File: config.mk
export PLATFORM = asap7
export DESIGN_NAME = spi_flash_arbiter
export DESIGN_NICKNAME = d
export VERILOG_FILES = /design/src/rtl/spi_arb_pkg.sv /design/src/rtl/spi_flash_arbiter.sv
export SDC_FILE = /design/constraint.sdc
export NUM_CORES = 1
export LEC_CHECK = 0
export ABC_CLOCK_PERIOD_IN_PS = 1040
export BUFFER_PORTS_ARGS = -buffer_cell BUFx2_ASAP7_75t_R
export CORE_MARGIN = 1.5
export CORE_UTILIZATION = 57
export CORNER = WC
export DETAILED_ROUTE_END_ITERATION = 10
export PLACE_DENSITY = 0.85
export SLEW_MARGIN = 5
export SYNTH_ARGS = -nofsm -noshare
export SYNTH_HDL_FRONTEND = slang
export SYNTH_SLANG_ARGS = --single-unit
File: constraint.sdc
# times in ps, capacitances in fF
create_clock -name clk -period 1040 [get_ports clk]
set_input_delay 208 -clock clk [delete_from_list [all_inputs] [get_ports clk]]
set_output_delay 208 -clock clk [all_outputs]
set_load 2 [all_outputs]
File: src/rtl/spi_arb_pkg.sv
`timescale 1ns/1ps
`default_nettype none
// ============================================================================
// Module      : spi_arb_pkg
// Description : Shared FSM state encoding, owner codes and round-robin codes
//               for the two-master configuration-flash SPI arbiter.
// Revision    : 1.0 - initial release
// ============================================================================
package spi_arb_pkg;

  // Arbiter FSM states
  typedef enum logic [1:0] {
    ST_IDLE  = 2'd0,
    ST_OWN_A = 2'd1,
    ST_OWN_B = 2'd2,
    ST_GUARD = 2'd3
  } arb_state_e;

  // Encoding presented on the owner output
  localparam logic [1:0] OWNER_NONE = 2'b00;
  localparam logic [1:0] OWNER_A    = 2'b01;
  localparam logic [1:0] OWNER_B    = 2'b10;

  // Round-robin "last granted" pointer values
  localparam logic LAST_A = 1'b0;
  localparam logic LAST_B = 1'b1;

endpackage : spi_arb_pkg
`default_nettype wire

File: src/rtl/spi_flash_arbiter.sv
`timescale 1ns/1ps
`default_nettype none
// ============================================================================
// Module      : spi_flash_arbiter
// Description : Shares the configuration-flash SPI pins between two masters.
//               Grants whole chip-select transactions, round-robin on ties,
//               and holds flash_csel high for GUARD_CYCLES between owners.
//               Optional forced revoke of a stuck owner is built when the
//               macro SPI_ARB_TIMEOUT_EN is defined.
// Revision    : 1.0 - initial release
// ============================================================================
module spi_flash_arbiter
  import spi_arb_pkg::*;
#(
  parameter int GUARD_CYCLES   = 4,
  parameter int TIMEOUT_CYCLES = 1048576
) (
  input  logic       clk,
  input  logic       resetn,
  input  logic       req_a,
  output logic       gnt_a,
  input  logic       csel_a,
  input  logic       sclk_a,
  input  logic       mosi_a,
  input  logic       req_b,
  output logic       gnt_b,
  input  logic       csel_b,
  input  logic       sclk_b,
  input  logic       mosi_b,
  output logic       miso_out,
  output logic       flash_csel,
  output logic       flash_sclk,
  output logic       flash_mosi,
  input  logic       flash_miso,
  output logic [1:0] owner,
  output logic       timeout_err
);

  // Reject out-of-range configurations at elaboration time
  generate
    if (GUARD_CYCLES < 1 || GUARD_CYCLES > 255 || TIMEOUT_CYCLES < 2) begin : g_bad_params
      $error("spi_flash_arbiter: GUARD_CYCLES must be 1..255 and TIMEOUT_CYCLES >= 2");
    end
  endgenerate

  arb_state_e state_q, state_d;
  logic       last_q, last_d;
  logic [7:0] guard_q, guard_d;

  logic       w_req_a_eff;
  logic       w_req_b_eff;
  logic       w_rel_a;
  logic       w_rel_b;
  logic       w_timeout_hit;

  // An owner lets go only when it has stopped requesting and its CS is high,
  // so a transaction in flight is never cut short by an early req drop.
  assign w_rel_a = !req_a && csel_a;
  assign w_rel_b = !req_b && csel_b;

`ifdef SPI_ARB_TIMEOUT_EN
  localparam int TO_W = $clog2(TIMEOUT_CYCLES);

  logic [TO_W-1:0] to_cnt_q, to_cnt_d;
  logic            to_err_q, to_err_d;
  logic            blk_a_q, blk_a_d;
  logic            blk_b_q, blk_b_d;
  logic            w_revoke_a;
  logic            w_revoke_b;

  assign w_timeout_hit = (to_cnt_q == TO_W'(TIMEOUT_CYCLES - 1));
  assign w_revoke_a    = (state_q == ST_OWN_A) && !w_rel_a && w_timeout_hit;
  assign w_revoke_b    = (state_q == ST_OWN_B) && !w_rel_b && w_timeout_hit;
  // A revoked port is ignored until it has dropped req at least once
  assign w_req_a_eff   = req_a && !blk_a_q;
  assign w_req_b_eff   = req_b && !blk_b_q;
  assign timeout_err   = to_err_q;

  // Owned-cycle counter, revoke pulse and per-port re-request lockout
  always_comb begin
    to_cnt_d = '0;
    if (state_q == ST_OWN_A || state_q == ST_OWN_B) begin
      to_cnt_d = to_cnt_q + 1'b1;
    end
    to_err_d = w_revoke_a || w_revoke_b;
    blk_a_d  = blk_a_q;
    blk_b_d  = blk_b_q;
    if (w_revoke_a)  blk_a_d = 1'b1;
    else if (!req_a) blk_a_d = 1'b0;
    if (w_revoke_b)  blk_b_d = 1'b1;
    else if (!req_b) blk_b_d = 1'b0;
  end

  // Timeout bookkeeping registers
  always_ff @(posedge clk or negedge resetn) begin
    if (!resetn) begin
      to_cnt_q <= '0;
      to_err_q <= 1'b0;
      blk_a_q  <= 1'b0;
      blk_b_q  <= 1'b0;
    end else begin
      to_cnt_q <= to_cnt_d;
      to_err_q <= to_err_d;
      blk_a_q  <= blk_a_d;
      blk_b_q  <= blk_b_d;
    end
  end
`else
  assign w_timeout_hit = 1'b0;
  assign w_req_a_eff   = req_a;
  assign w_req_b_eff   = req_b;
  assign timeout_err   = 1'b0;
`endif

  // Next-state logic: arbitration, release detection and guard countdown
  always_comb begin
    state_d = state_q;
    last_d  = last_q;
    guard_d = guard_q;
    case (state_q)
      ST_IDLE: begin
        if (w_req_a_eff && w_req_b_eff) begin
          if (last_q == LAST_A) begin
            state_d = ST_OWN_B;
            last_d  = LAST_B;
          end else begin
            state_d = ST_OWN_A;
            last_d  = LAST_A;
          end
        end else if (w_req_a_eff) begin
          state_d = ST_OWN_A;
          last_d  = LAST_A;
        end else if (w_req_b_eff) begin
          state_d = ST_OWN_B;
          last_d  = LAST_B;
        end
      end
      ST_OWN_A: begin
        if (w_rel_a || w_timeout_hit) begin
          state_d = ST_GUARD;
          guard_d = 8'(GUARD_CYCLES - 1);
        end
      end
      ST_OWN_B: begin
        if (w_rel_b || w_timeout_hit) begin
          state_d = ST_GUARD;
          guard_d = 8'(GUARD_CYCLES - 1);
        end
      end
      ST_GUARD: begin
        if (guard_q == 8'd0) begin
          state_d = ST_IDLE;
        end else begin
          guard_d = guard_q - 8'd1;
        end
      end
      default: begin
        state_d = ST_IDLE;
      end
    endcase
  end

  // State, round-robin pointer and guard counter registers
  always_ff @(posedge clk or negedge resetn) begin
    if (!resetn) begin
      state_q <= ST_IDLE;
      last_q  <= LAST_B;
      guard_q <= 8'd0;
    end else begin
      state_q <= state_d;
      last_q  <= last_d;
      guard_q <= guard_d;
    end
  end

  // Pin mux and status decode, driven from registered state so an async
  // reset parks the flash pins immediately
  always_comb begin
    flash_csel = 1'b1;
    flash_sclk = 1'b0;
    flash_mosi = 1'b0;
    gnt_a      = 1'b0;
    gnt_b      = 1'b0;
    owner      = OWNER_NONE;
    case (state_q)
      ST_OWN_A: begin
        flash_csel = csel_a;
        flash_sclk = sclk_a;
        flash_mosi = mosi_a;
        gnt_a      = 1'b1;
        owner      = OWNER_A;
      end
      ST_OWN_B: begin
        flash_csel = csel_b;
        flash_sclk = sclk_b;
        flash_mosi = mosi_b;
        gnt_b      = 1'b1;
        owner      = OWNER_B;
      end
      default: begin
        flash_csel = 1'b1;
      end
    endcase
  end

  assign miso_out = flash_miso;

  // Both grants must never be high together
  a_gnt_onehot: assert property (@(posedge clk) !(gnt_a && gnt_b));

endmodule : spi_flash_arbiter
`default_nettype wire

# [Word level (Yosys, flattened, before mapping)]
# Index checks and enable logic that the tools add are counted.
[word_totals] reg_bits=11 latchBits=0 ramBits=0 rom_bits=0 in_bits=11 out_inout_bits=9 wordCells=46 n_memories=0
[classes] n_addsub=1 multipliers=0 div=0 n_lt_le_gt_ge=0 eq_ne=8 n_shift=0 muxes=22 n_bitwise=0 n_reduce_logical=12
[ops] cell="8-bit two-way mux" n=3
[ops] cell="8-bit case mux with 3 select lines" n=1
[ops] cell="2-bit two-way mux" n=7
[ops] cell="8-bit zero test" n=1
[ops] cell="2-bit inequality test, second input constant" n=4
[ops] cell="2-bit case mux with 4 select lines" n=1
[ops] cell="4-bit AND reduction" n=2
[ops] cell="8-bit by 1-bit subtractor with 8-bit output, second input constant" n=1
[ops] cell="1-bit two-way mux" n=6
[ops] cell="1-bit case mux with 2 select lines" n=3
[ops] cell="3-bit nonzero test" n=2
[ops] cell="2-bit equality test, second input constant" n=2
[ops] cell="4-bit inequality test, second input constant" n=1
[ops] cell="2-bit case mux with 2 select lines" n=1
[ops] cell="1-bit logical AND" n=3
[ops] cell="2-bit by 1-bit equality test with 1-bit output, second input constant" n=1
[ops] cell="1-bit zero test" n=2
[ops] cell="2-bit zero test" n=1
[ops] cell="2-bit AND reduction" n=1

# [Depth between registers and ports, before layout]
# Gate-level depths: netlist of the first run.
[depth] ltp_word=4 ltp_mapped=6 depth_no_buf=5

# [Worst setup path before layout of the first run]
# No wires, ideal clock.
[synth_timing] path_type="in2out" from="input port mosi_a" to="output port flash_mosi" t_arrival_ps=252.6 t_required_ps=832.0 slack_ps=579.4 cell_stages=1 n_path_buf=0 path_cell_list="AO22x1"
[synth_via] elab_chain_cells=1
[synth_rtl] element="start, declared" line="spi_flash_arbiter.sv:24" text="input logic mosi_a,"
[synth_rtl] element="1-bit case mux with 2 select lines" line="spi_flash_arbiter.sv:185" text="case (state_q)"
[synth_rtl] element="end, declared" line="spi_flash_arbiter.sv:33" text="output logic flash_mosi,"
# Every way passes these cells.

# [Final worst setup path of the first run]
[layout_timing] from="register state_q[0]" to="output port flash_sclk"
[layout_via] elab_chain_cells=2 word_cells_on_any_way=3 classes_between="eq/ne: 2; mux: 1"
[layout_rtl] element="start, declared" line="spi_flash_arbiter.sv:46" text="arb_state_e state_q, state_d;"
[layout_rtl] element="start signal, assigned" line="spi_flash_arbiter.sv:170" text="state_q <= state_d;"
[layout_rtl] element="2-bit equality test / 2-bit by 1-bit equality test with 1-bit output (equally long branches)" line="spi_flash_arbiter.sv:185"
[layout_rtl] element="1-bit case mux with 2 select lines (*)" line="spi_flash_arbiter.sv:185"
[layout_rtl] element="end, declared" line="spi_flash_arbiter.sv:32" text="output logic flash_sclk,"
# Every way passes the cells marked *; elsewhere a longest branch is shown, timed or not.

==> results of run 1 <==
-- layout by cell type (no fill, tap or decap), types with 2 or more instances in the layout --
cell type	n
BUFx2	20
INVx1	11
AO21x1	11
DFFASRHQNx1	11
TIEHIx1	11
OAI21x1	6
OA21x2	4
OR3x1	4
AOI21x1	4
NOR2x1	3
OA211x2	3
AND2x2	2
AOI22x1	2
AO22x1	2
AND3x1	2
AND4x2	2
-- sequential cells by signal (all words and copies together), names as in the netlist --
signal,flops
guard_q,8
state_q,2
last_q,1
-- critical path: cells and delay by family, from the launching register on --
family                 cells  cell delay [ps]
buffers and inverters      2               86
DFF                        1              141
and+or+nand+nor            1               45
AOI/OAI and AO/OA          1               53
-- metal layers --
layer / vias up / track usage, %
M1: 316 / -
M2: 431 / 8.943
M3: 49 / 9.750
M4: 22 / 1.447
M5: 0 / 2.698
M6: 0 / 0
M7: - / 0
-- stage by stage --
stage,util (%),hold slack [ps]
2_1_floorplan,-,83.15
3_3_place_gp,72.17,87.81
3_5_place_dp,72.17,87.51
4_1_cts,73.83,86.82
5_1_grt,73.83,90.57
6_report,73.83,87.43
-- Yosys cell counts --
master	n
AND5x1	1
AND2x2	2
OAI21x1	6
AOI21x1	4
AND3x4	1
INVx2	1
TIELOx1	1
TIEHIx1	1
NOR2x1	3
INVx1	11
AO22x1	2
DFFASRHQNx1	11
AND4x1	1
NAND2x1	1
OR3x1	4
OA211x2	3
AO21x1	11
BUFx6f	2
AND4x2	2
AOI22x1	2
OR2x4	1
OR2x2	1
BUFx2	5
AND3x1	2
OA21x2	4
-- report_power, final --
part | leakage, nW | switching (W) | internal, W
registers | 28.8 | 0 | 0.00000730
clock network | 3.77 | 0.00000321 | 0.00000303
logic | 125 | 0.000000749 | 0.000000435
total | 157 | 0.00000395 | 0.0000108
-- final cells by class --
cell class / instances / area, sq um
clock buffer: 4 / 0.2916
inverter: 12 / 0.5395
tap: 30 / 0.8748
sequential: 11 / 4.170
multi-input combinational: 51 / 5.351
timing repair buffer: 16 / 1.166
fill: 99 / 4.578
tie: 12 / 0.5249
-- cell families after synthesis --
group | Yosys count | share of synthesized area (%)
compound gates | 32 | 31.85
buf+inv | 19 | 11.07
flops | 11 | 38.60
simple gates | 19 | 17.68
other cells | 2 | 0.8097
-- worst paths after layout --
| path | start | end | slack (ps) | depth (start not counted) |
|---|---|---|---|---|
| max | state_q[0] | flash_sclk | 447 | 4 |
| min reg2reg | last_q | last_q | 87 | 1 |
| max reg2reg | state_q[1] | guard_q[1] | 652 | 4 |
| min in group asynchronous | resetn | state_q[1] | 147 | 1 |
| max in group asynchronous | resetn | last_q | 845 | 1 |
| min | last_q | last_q | 87 | 1 |
==> out/results.ini, run 1 <==
[route]
vias=818
drt-wirelength-per-cell_microns=1.419
drc_errors=0
firstDrtPassIters=2
drtIter0Drc=18
vias_per_cell=6.015
wl_m4_microns=13
ant_nets=0
wl_m2_microns=62
top_layer=M5
routed-wl-m3_microns=102
routed_wl_microns=193

[clocking]
cts_resized=0
cts_inserted_buffers=3
ctsHoldBuffers=0
clkTransAtPathRegs_ps=32
clock_latency_ps=59
clkSinkCount=11
htreeDepth=1
tritoncts=done
cts_setup_buffers=0
clock_path_buffers=2
root_buffer=BUFx2

[yosys]
syn_area_sq_um=10.80
synth_seq_area_share_pct=38.60
syn_inst=83
synth_top_area_share_pct=38.60
syn_avg_cell_area_sq_um=0.1302
synthTopCellsByArea=DFFASRHQNx1, AO21x1, OAI21x1
synth_cell_type_count=25
synth-seq-cells=11
yosys_warnings=1
synth_top_area_cell=DFFASRHQNx1

[setup_path]
crit_type=reg -> out
crit_path_top_delay_cell=DFFASRHQNx1
worstPathCellList=INVx1 -> NOR2x1 -> AO22x1 -> BUFx2
crit_arrival_ps=385
slowest_delay_ps=141
crit_path_max_fanout=9
endpoint_kind=primary output
crit_required_ps=832
startpoint_type=register

[timing]
tightest_slew_ps=137.5
relSlewSlack_pct=57.04
maxSlewViolCount=0
setup_viol=0
setup_tns_ps=0
rsz0062_at_grt=false
fmax_mhz=1685
setup_slack_ps=446.7
min_period_ps=593.3
clock_skew_ps=3.987
fin_crit_sh_pct=57.05
hold_violations=0

[global_route]
grt_overflow=0
grt_pass1_vias=768
grt_pass1_wl_microns=317
grt_usage_pct=4.690
grt_max_degree=12

[floorplanning]
core_region_area_sq_um=17.50
ios=20
rows=15
die_h_microns=7.353
die_width_microns=7.353
initial_core_util_pct=61.75
die_area_sq_um=54.07

[job]
drv_cap=0

[place]
dp.cells=132
pre_cts_slack_ps=519.1
io_buffers=16
placed_area_sq_um=12.63
dpl.hpwl_microns=159.1
place.gp.congestion=0.5123

[layout]
drive_gt1_share_pct=33.02
antenna_cells=0
area_delta_synth_final_pct=19.57
nNetsFinal=118
instances_no_fill=136
final_area_sq_um=12.92

[status]
status=completed

[pwr]
power_w=0.00001487
ir_drop_uv=491.1
powerDensity_nw_per_um2=1151
power.leakage_nw=157.2

[worst_hold_path]
hold_class=reg -> reg

Power figures use the tool's default switching activity.
==> inputs of run 2 (changes only) <==
--- a/config.mk
+++ b/config.mk
@@ -5,13 +5,14 @@
 export SDC_FILE = /design/constraint.sdc
 export NUM_CORES = 1
 export LEC_CHECK = 0
-export ABC_CLOCK_PERIOD_IN_PS = 1040
+export ABC_AREA = 1
+export ABC_CLOCK_PERIOD_IN_PS = 580
 export BUFFER_PORTS_ARGS = -buffer_cell BUFx2_ASAP7_75t_R
 export CORE_MARGIN = 1.5
-export CORE_UTILIZATION = 57
+export CORE_UTILIZATION = 54
 export CORNER = WC
 export DETAILED_ROUTE_END_ITERATION = 10
-export PLACE_DENSITY = 0.85
+export PLACE_DENSITY = 0.8
 export SLEW_MARGIN = 5
 export SYNTH_ARGS = -nofsm -noshare
 export SYNTH_HDL_FRONTEND = slang
==> constraint.sdc (replaced) <==
# times in ps, capacitances in fF
create_clock -name clk -period 580 [get_ports clk]
set_input_delay 116 -clock clk [delete_from_list [all_inputs] [get_ports clk]]
set_output_delay 116 -clock clk [all_outputs]
set_load 2 [all_outputs]
==> run 2 against run 1 <==
  * Total power grew to 9.3 times the previous value
  * Wire length is 11% higher
  * Area after synthesis up 17%
  * Cell count grew 16%
  * Worst hold slack lost 34 ps
  * Non-clock buffer count did not move
  * Critical path type unchanged
  * Largest power group is now combinational logic
==> out/results.ini, run 2 <==
[yosys]
async_flop_share_pct=100.0
synth_ff_type=DFFASRHQNx1
synth_top_area_share_pct=33.10
yosysMostFrequentCell=OAI21x1
synth_cell_type_count=22
syn_area_sq_um=12.60
synthTopCellsByArea=DFFASRHQNx1, OAI21x1, AOI21x1
synth_top_area_cell=DFFASRHQNx1
yosys_warnings=1
synth-seq-cells=11
synth_seq_area_share_pct=33.10
synth_common_cells=OAI21x1, NAND2x1, AOI21x1, DFFASRHQNx1
syn_inst=99
syn_avg_cell_area_sq_um=0.1272

[layout]
antenna_cells=0
most-common-layout-cells=BUFx2, OAI21x1, NAND2x1
nNetsFinal=136
drive_gt1_share_pct=26.61
area_delta_synth_final_pct=19.45
largest_register_ffs=8
final_area_sq_um=15.05
fill_cells=128
final_common_cell=BUFx2
top_register=guard_q
largestRegisters=guard_q (8), state_q (2), last_q (1)

[route]
ant_nets=0
vias_per_cell=5.665
routed-wl-m3_microns=112
routed_wl_microns=215
drtIter0Drc=3
vias=895
firstDrtPassIters=3
drc_errors=0
wl_m2_microns=73
wl_m4_microns=13
drt-wirelength-per-cell_microns=1.361

[global_route]
grt_pass1_wl_microns=369
grt_usage_pct=4.836
grt_max_degree=12
grt_overflow=0
grt_pass1_vias=890

[clocking]
cts_resized=0
clock_path_buffers=2
cts_setup_buffers=0
clkTransAtPathRegs_ps=34
tritoncts=done
cts_inserted_buffers=3
ctsHoldBuffers=0
clock_latency_ps=61
htreeDepth=1
root_buffer=BUFx2
clkSinkCount=11

[pwr]
ir_drop_uv=3959
powerDensity_nw_per_um2=9180
power.leakage_nw=138.6

[timing]
setup_slack_ps=116.3
maxSlewViolCount=0
hold_violations=0
fin_crit_sh_pct=79.95
relSlewSlack_pct=63.96
tightest_slew_ps=115.3
setup_viol=0
fmax_mhz=2157
rsz0062_at_grt=false
clock_skew_ps=5.480
min_period_ps=463.7
setup_tns_ps=0

[place]
io_buffers=16
placed_area_sq_um=14.76
dpl.hpwl_microns=187.6
pre_cts_slack_ps=162.8
place.gp.congestion=0.5289

[setup_path]
crit_required_ps=464
startpoint_type=register
endpoint_kind=primary output
crit_arrival_ps=348
crit_type=reg -> out
crit_path_max_fanout=6

[floorplanning]
die_h_microns=7.829
initial_core_util_pct=57.10
die_area_sq_um=61.29
die_width_microns=7.829
ios=20
core_region_area_sq_um=22.06
rows=17

[job]
drv_cap=0

[worst_hold_path]
hold_class=in -> async

[status]
status=completed

## run 2: cell types whose count changed in the layout (fill, tap and decap cells not counted), moves of 3 or more
cell,change
OR3x1,-4
OA211x2,-3
NAND2x1,+11
OAI21x1,+11
AO21x1,-9
NOR2x1,+7
AOI21x1,+7
## run 2: final timing paths
check / from / end / slack (ps) / depth (start not counted)
worst max-delay path: state_q[0] / flash_csel / 116 / 5
worst min-delay path: resetn / guard_q[6] / 53 / 1
worst max register to register: guard_q[0] / guard_q[4] / 163 / 6
worst min register to register: guard_q[5] / guard_q[5] / 93 / 1
max in group asynchronous: resetn / last_q / 477 / 1
min in group clk: guard_q[5] / guard_q[5] / 93 / 1
## run 2: area by class of cell
class | instances | area [sq um] | share of cell area [%]
Clock buffer | 4 | 0.2916 | 1.938
Inverter | 13 | 0.6415 | 4.264
Multi-Input combinational cell | 68 | 7.261 | 48.26
Sequential cell | 11 | 4.170 | 27.71
Tap cell | 34 | 0.9914 | 6.589
Tie cell | 12 | 0.5249 | 3.488
Timing Repair Buffer | 16 | 1.166 | 7.752
## run 2: cells by family after synthesis
kind of cell           share of synthesized area, %
AO/OA/AOI/OAI                                 32.18
flip-flops                                    33.10
AND/OR/NAND/NOR                               25.46
other                                        0.6944
buffers and inverters                         8.565
## run 2: power by group
| part | internal, W | switching (W) | total [W] |
|---|---|---|---|
| clock | 0.00000543 | 0.00000594 | 0.0000114 |
| combinational | 0.0000325 | 0.0000520 | 0.0000846 |
| sequential | 0.0000294 | 0.0000128 | 0.0000422 |
## run 2: worst max-delay path: stages (launching register included)
cell         delay (ps)
DFFASRHQNx1         113
INVx2                34
NOR2x1               40
INVx1                33
OA22x2               38
BUFx2                30
## run 2: routing by layer
layer	GRT usage, %	vias up	share of wire, %
M7	0	-	0
M3	9.743	40	52
M6	0	0	0
M5	2.729	0	7.9
M2	9.477	476	34
M1	-	356	-
M4	1.721	23	6.0
## run 2: stage by stage
step           hold WS [ps]  util [%]  std cells  power (W)
3_3_place_gp          94.92     66.89        154  0.0001264
5_1_grt               51.83     68.21        158  0.0001444
6_report              53.38     68.21        158  0.0001381
3_5_place_dp          94.31     66.89        154  0.0001277
4_1_cts               53.94     68.21        158  0.0001388
2_1_floorplan         73.16         -        109  0.0001174
==> inputs of run 3 (changes only) <==
--- a/config.mk
+++ b/config.mk
@@ -5,11 +5,11 @@
 export SDC_FILE = /design/constraint.sdc
 export NUM_CORES = 1
 export LEC_CHECK = 0
-export ABC_AREA = 1
-export ABC_CLOCK_PERIOD_IN_PS = 580
+export ABC_AREA = 0
+export ABC_CLOCK_PERIOD_IN_PS = 470
 export BUFFER_PORTS_ARGS = -buffer_cell BUFx2_ASAP7_75t_R
 export CORE_MARGIN = 1.5
-export CORE_UTILIZATION = 54
+export CORE_UTILIZATION = 53
 export CORNER = WC
 export DETAILED_ROUTE_END_ITERATION = 10
 export PLACE_DENSITY = 0.8
==> constraint.sdc (replaced) <==
# times in ps, capacitances in fF
create_clock -name clk -period 470 [get_ports clk]
set_input_delay 94 -clock clk [delete_from_list [all_inputs] [get_ports clk]]
set_output_delay 94 -clock clk [all_outputs]
set_load 2 [all_outputs]
==> run 3 against run 2 <==
  * Core utilization shrank 0.81 points
  * Via count shrank 6.0%
  * Total power decreased by 76%
  * Wire length decreased by 6.5%
  * Global-route usage down 0.51 points
  * Final area down 13%
  * First-iteration DRC count grew to 8.7 times the previous value
  * Combinational power decreased by 97%
  * Register-to-register slack lost 64 ps
  * Critical endpoint is now flash_sclk
  * Clock skew is 1.5 ps lower
  * Setup slack lost 90 ps
  * Flip-flop and latch count unchanged
==> out/results.ini, run 3 (synthesis results as in run 1) <==
[route]
firstDrtPassIters=2
drtIter0Drc=26
routed-wl-m3_microns=102
top_layer=M5
vias_per_cell=6.050
drt-wirelength-per-cell_microns=1.446
ant_nets=0
wl_m4_microns=15
vias=841
routed_wl_microns=201
wl_m2_microns=64
drc_errors=0

[layout]
fill_cells=119
final_common_cell=BUFx2
largest_register_ffs=8
nNetsFinal=119
top_register=guard_q
register_area_sq_um=4.170
utilization_pct=67.39
most-common-layout-cells=BUFx2, INVx1, AO21x1, DFFASRHQNx1, TIEHIx1
largestRegisters=guard_q (8), state_q (2), last_q (1)
multiInputGateArea_sq_um=5.351
area_delta_synth_final_pct=20.78
drive_gt1_share_pct=33.64
antenna_cells=0

[timing]
setup_viol=0
min_period_ps=443.2
hold_violations=0
clock_skew_ps=3.998
setup_tns_ps=0
fin_crit_sh_pct=94.30
tightest_slew_ps=125.7
rsz0062_at_grt=false
relSlewSlack_pct=60.72
maxSlewViolCount=0
fmax_mhz=2256

[global_route]
grt_usage_pct=4.322
grt_max_degree=12
grt_overflow=0
grt_pass1_vias=787
grt_pass1_wl_microns=322

[setup_path]
endpoint_kind=primary output
crit_required_ps=376
crit_type=reg -> out
crit_arrival_ps=349
startpoint_type=register
crit_path_max_fanout=5

[status]
status=completed

[clocking]
ctsHoldBuffers=0
root_buffer=BUFx2
tritoncts=done
clkSinkCount=11
clock_latency_ps=59
cts_resized=0
cts_inserted_buffers=3
htreeDepth=1
clkTransAtPathRegs_ps=32
cts_setup_buffers=0
clock_path_buffers=2

[place]
io_buffers=16
dpl.hpwl_microns=159.1
place.gp.congestion=0.5175

[pwr]
power.leakage_nw=159.4
powerDensity_nw_per_um2=2512
power_w=0.00003278
ir_drop_uv=774.5

[floorplanning]
rows=16
die_area_sq_um=56.46
die_width_microns=7.514
ios=20
initial_core_util_pct=55.80
core_region_area_sq_um=19.36
die_h_microns=7.514

[worst_hold_path]
hold_class=in -> async

[job]
drv_cap=0

[run 3: changes by cell type in the layout (fill, tap and decap cells not counted), sizes merged, moves of 4 or more]
cell	before	now
NOR2	11	3
AO21	2	11
OAI21	17	6
OR3	0	4
NAND2	13	1
AOI21	11	4
[run 3: worst max-delay path, stage by stage, from the launching register on]
cell         delay, ps
DFFASRHQNx1        117
INVx1               43
NOR2x1              42
AO22x1              53
BUFx2               34
[run 3: final cells by class]
cell class | instances | share of cell area, %
well taps | 32 | 7.151
flip-flops and latches | 11 | 31.96
tie cells | 12 | 4.022
repair buffers | 17 | 9.497
multi-input cells | 51 | 41.01
inverters | 12 | 4.134
clock buffers | 4 | 2.235
[run 3: metrics by stage]
| stage | hold WS [ps] | setup WS, ps | instances | area [sq um] |
|---|---|---|---|---|
| after floorplan | 51.16 | 97.92 | 93 | 11.24 |
| after global placement | 88.08 | 103.9 | 135 | 12.76 |
| after detailed placement | 89.30 | 100.3 | 135 | 12.76 |
| after CTS | 33.38 | 30.22 | 139 | 13.05 |
| after global routing | 30.49 | 10.60 | 139 | 13.05 |
| final | 32.68 | 26.78 | 139 | 13.05 |
[run 3: path summary, 6_finish.rpt]
path,cells past startpoint,slack [ps],from,end
hold / removal,1,33,resetn,guard_q[3]
hold reg to reg,1,90,last_q,last_q
setup / recovery,4,27,state_q[0],flash_sclk
min in group clk,4,87,req_b,last_q
max in group asynchronous,1,388,resetn,last_q
setup reg to reg,4,99,state_q[1],guard_q[1]
[run 3: layer usage]
metal | global-route usage, % | vias to the layer above
M1 | - | 318
M2 | 8.349 | 451
M3 | 8.542 | 48
M4 | 1.292 | 24
M5 | 2.993 | 0
M6 | 0 | 0
M7 | 0 | -
[run 3: power breakdown]
part           internal (W)    total, W  switching (W)
clock network    0.00000670   0.0000139     0.00000719
logic           0.000000962  0.00000271     0.00000163
registers         0.0000161   0.0000162              0
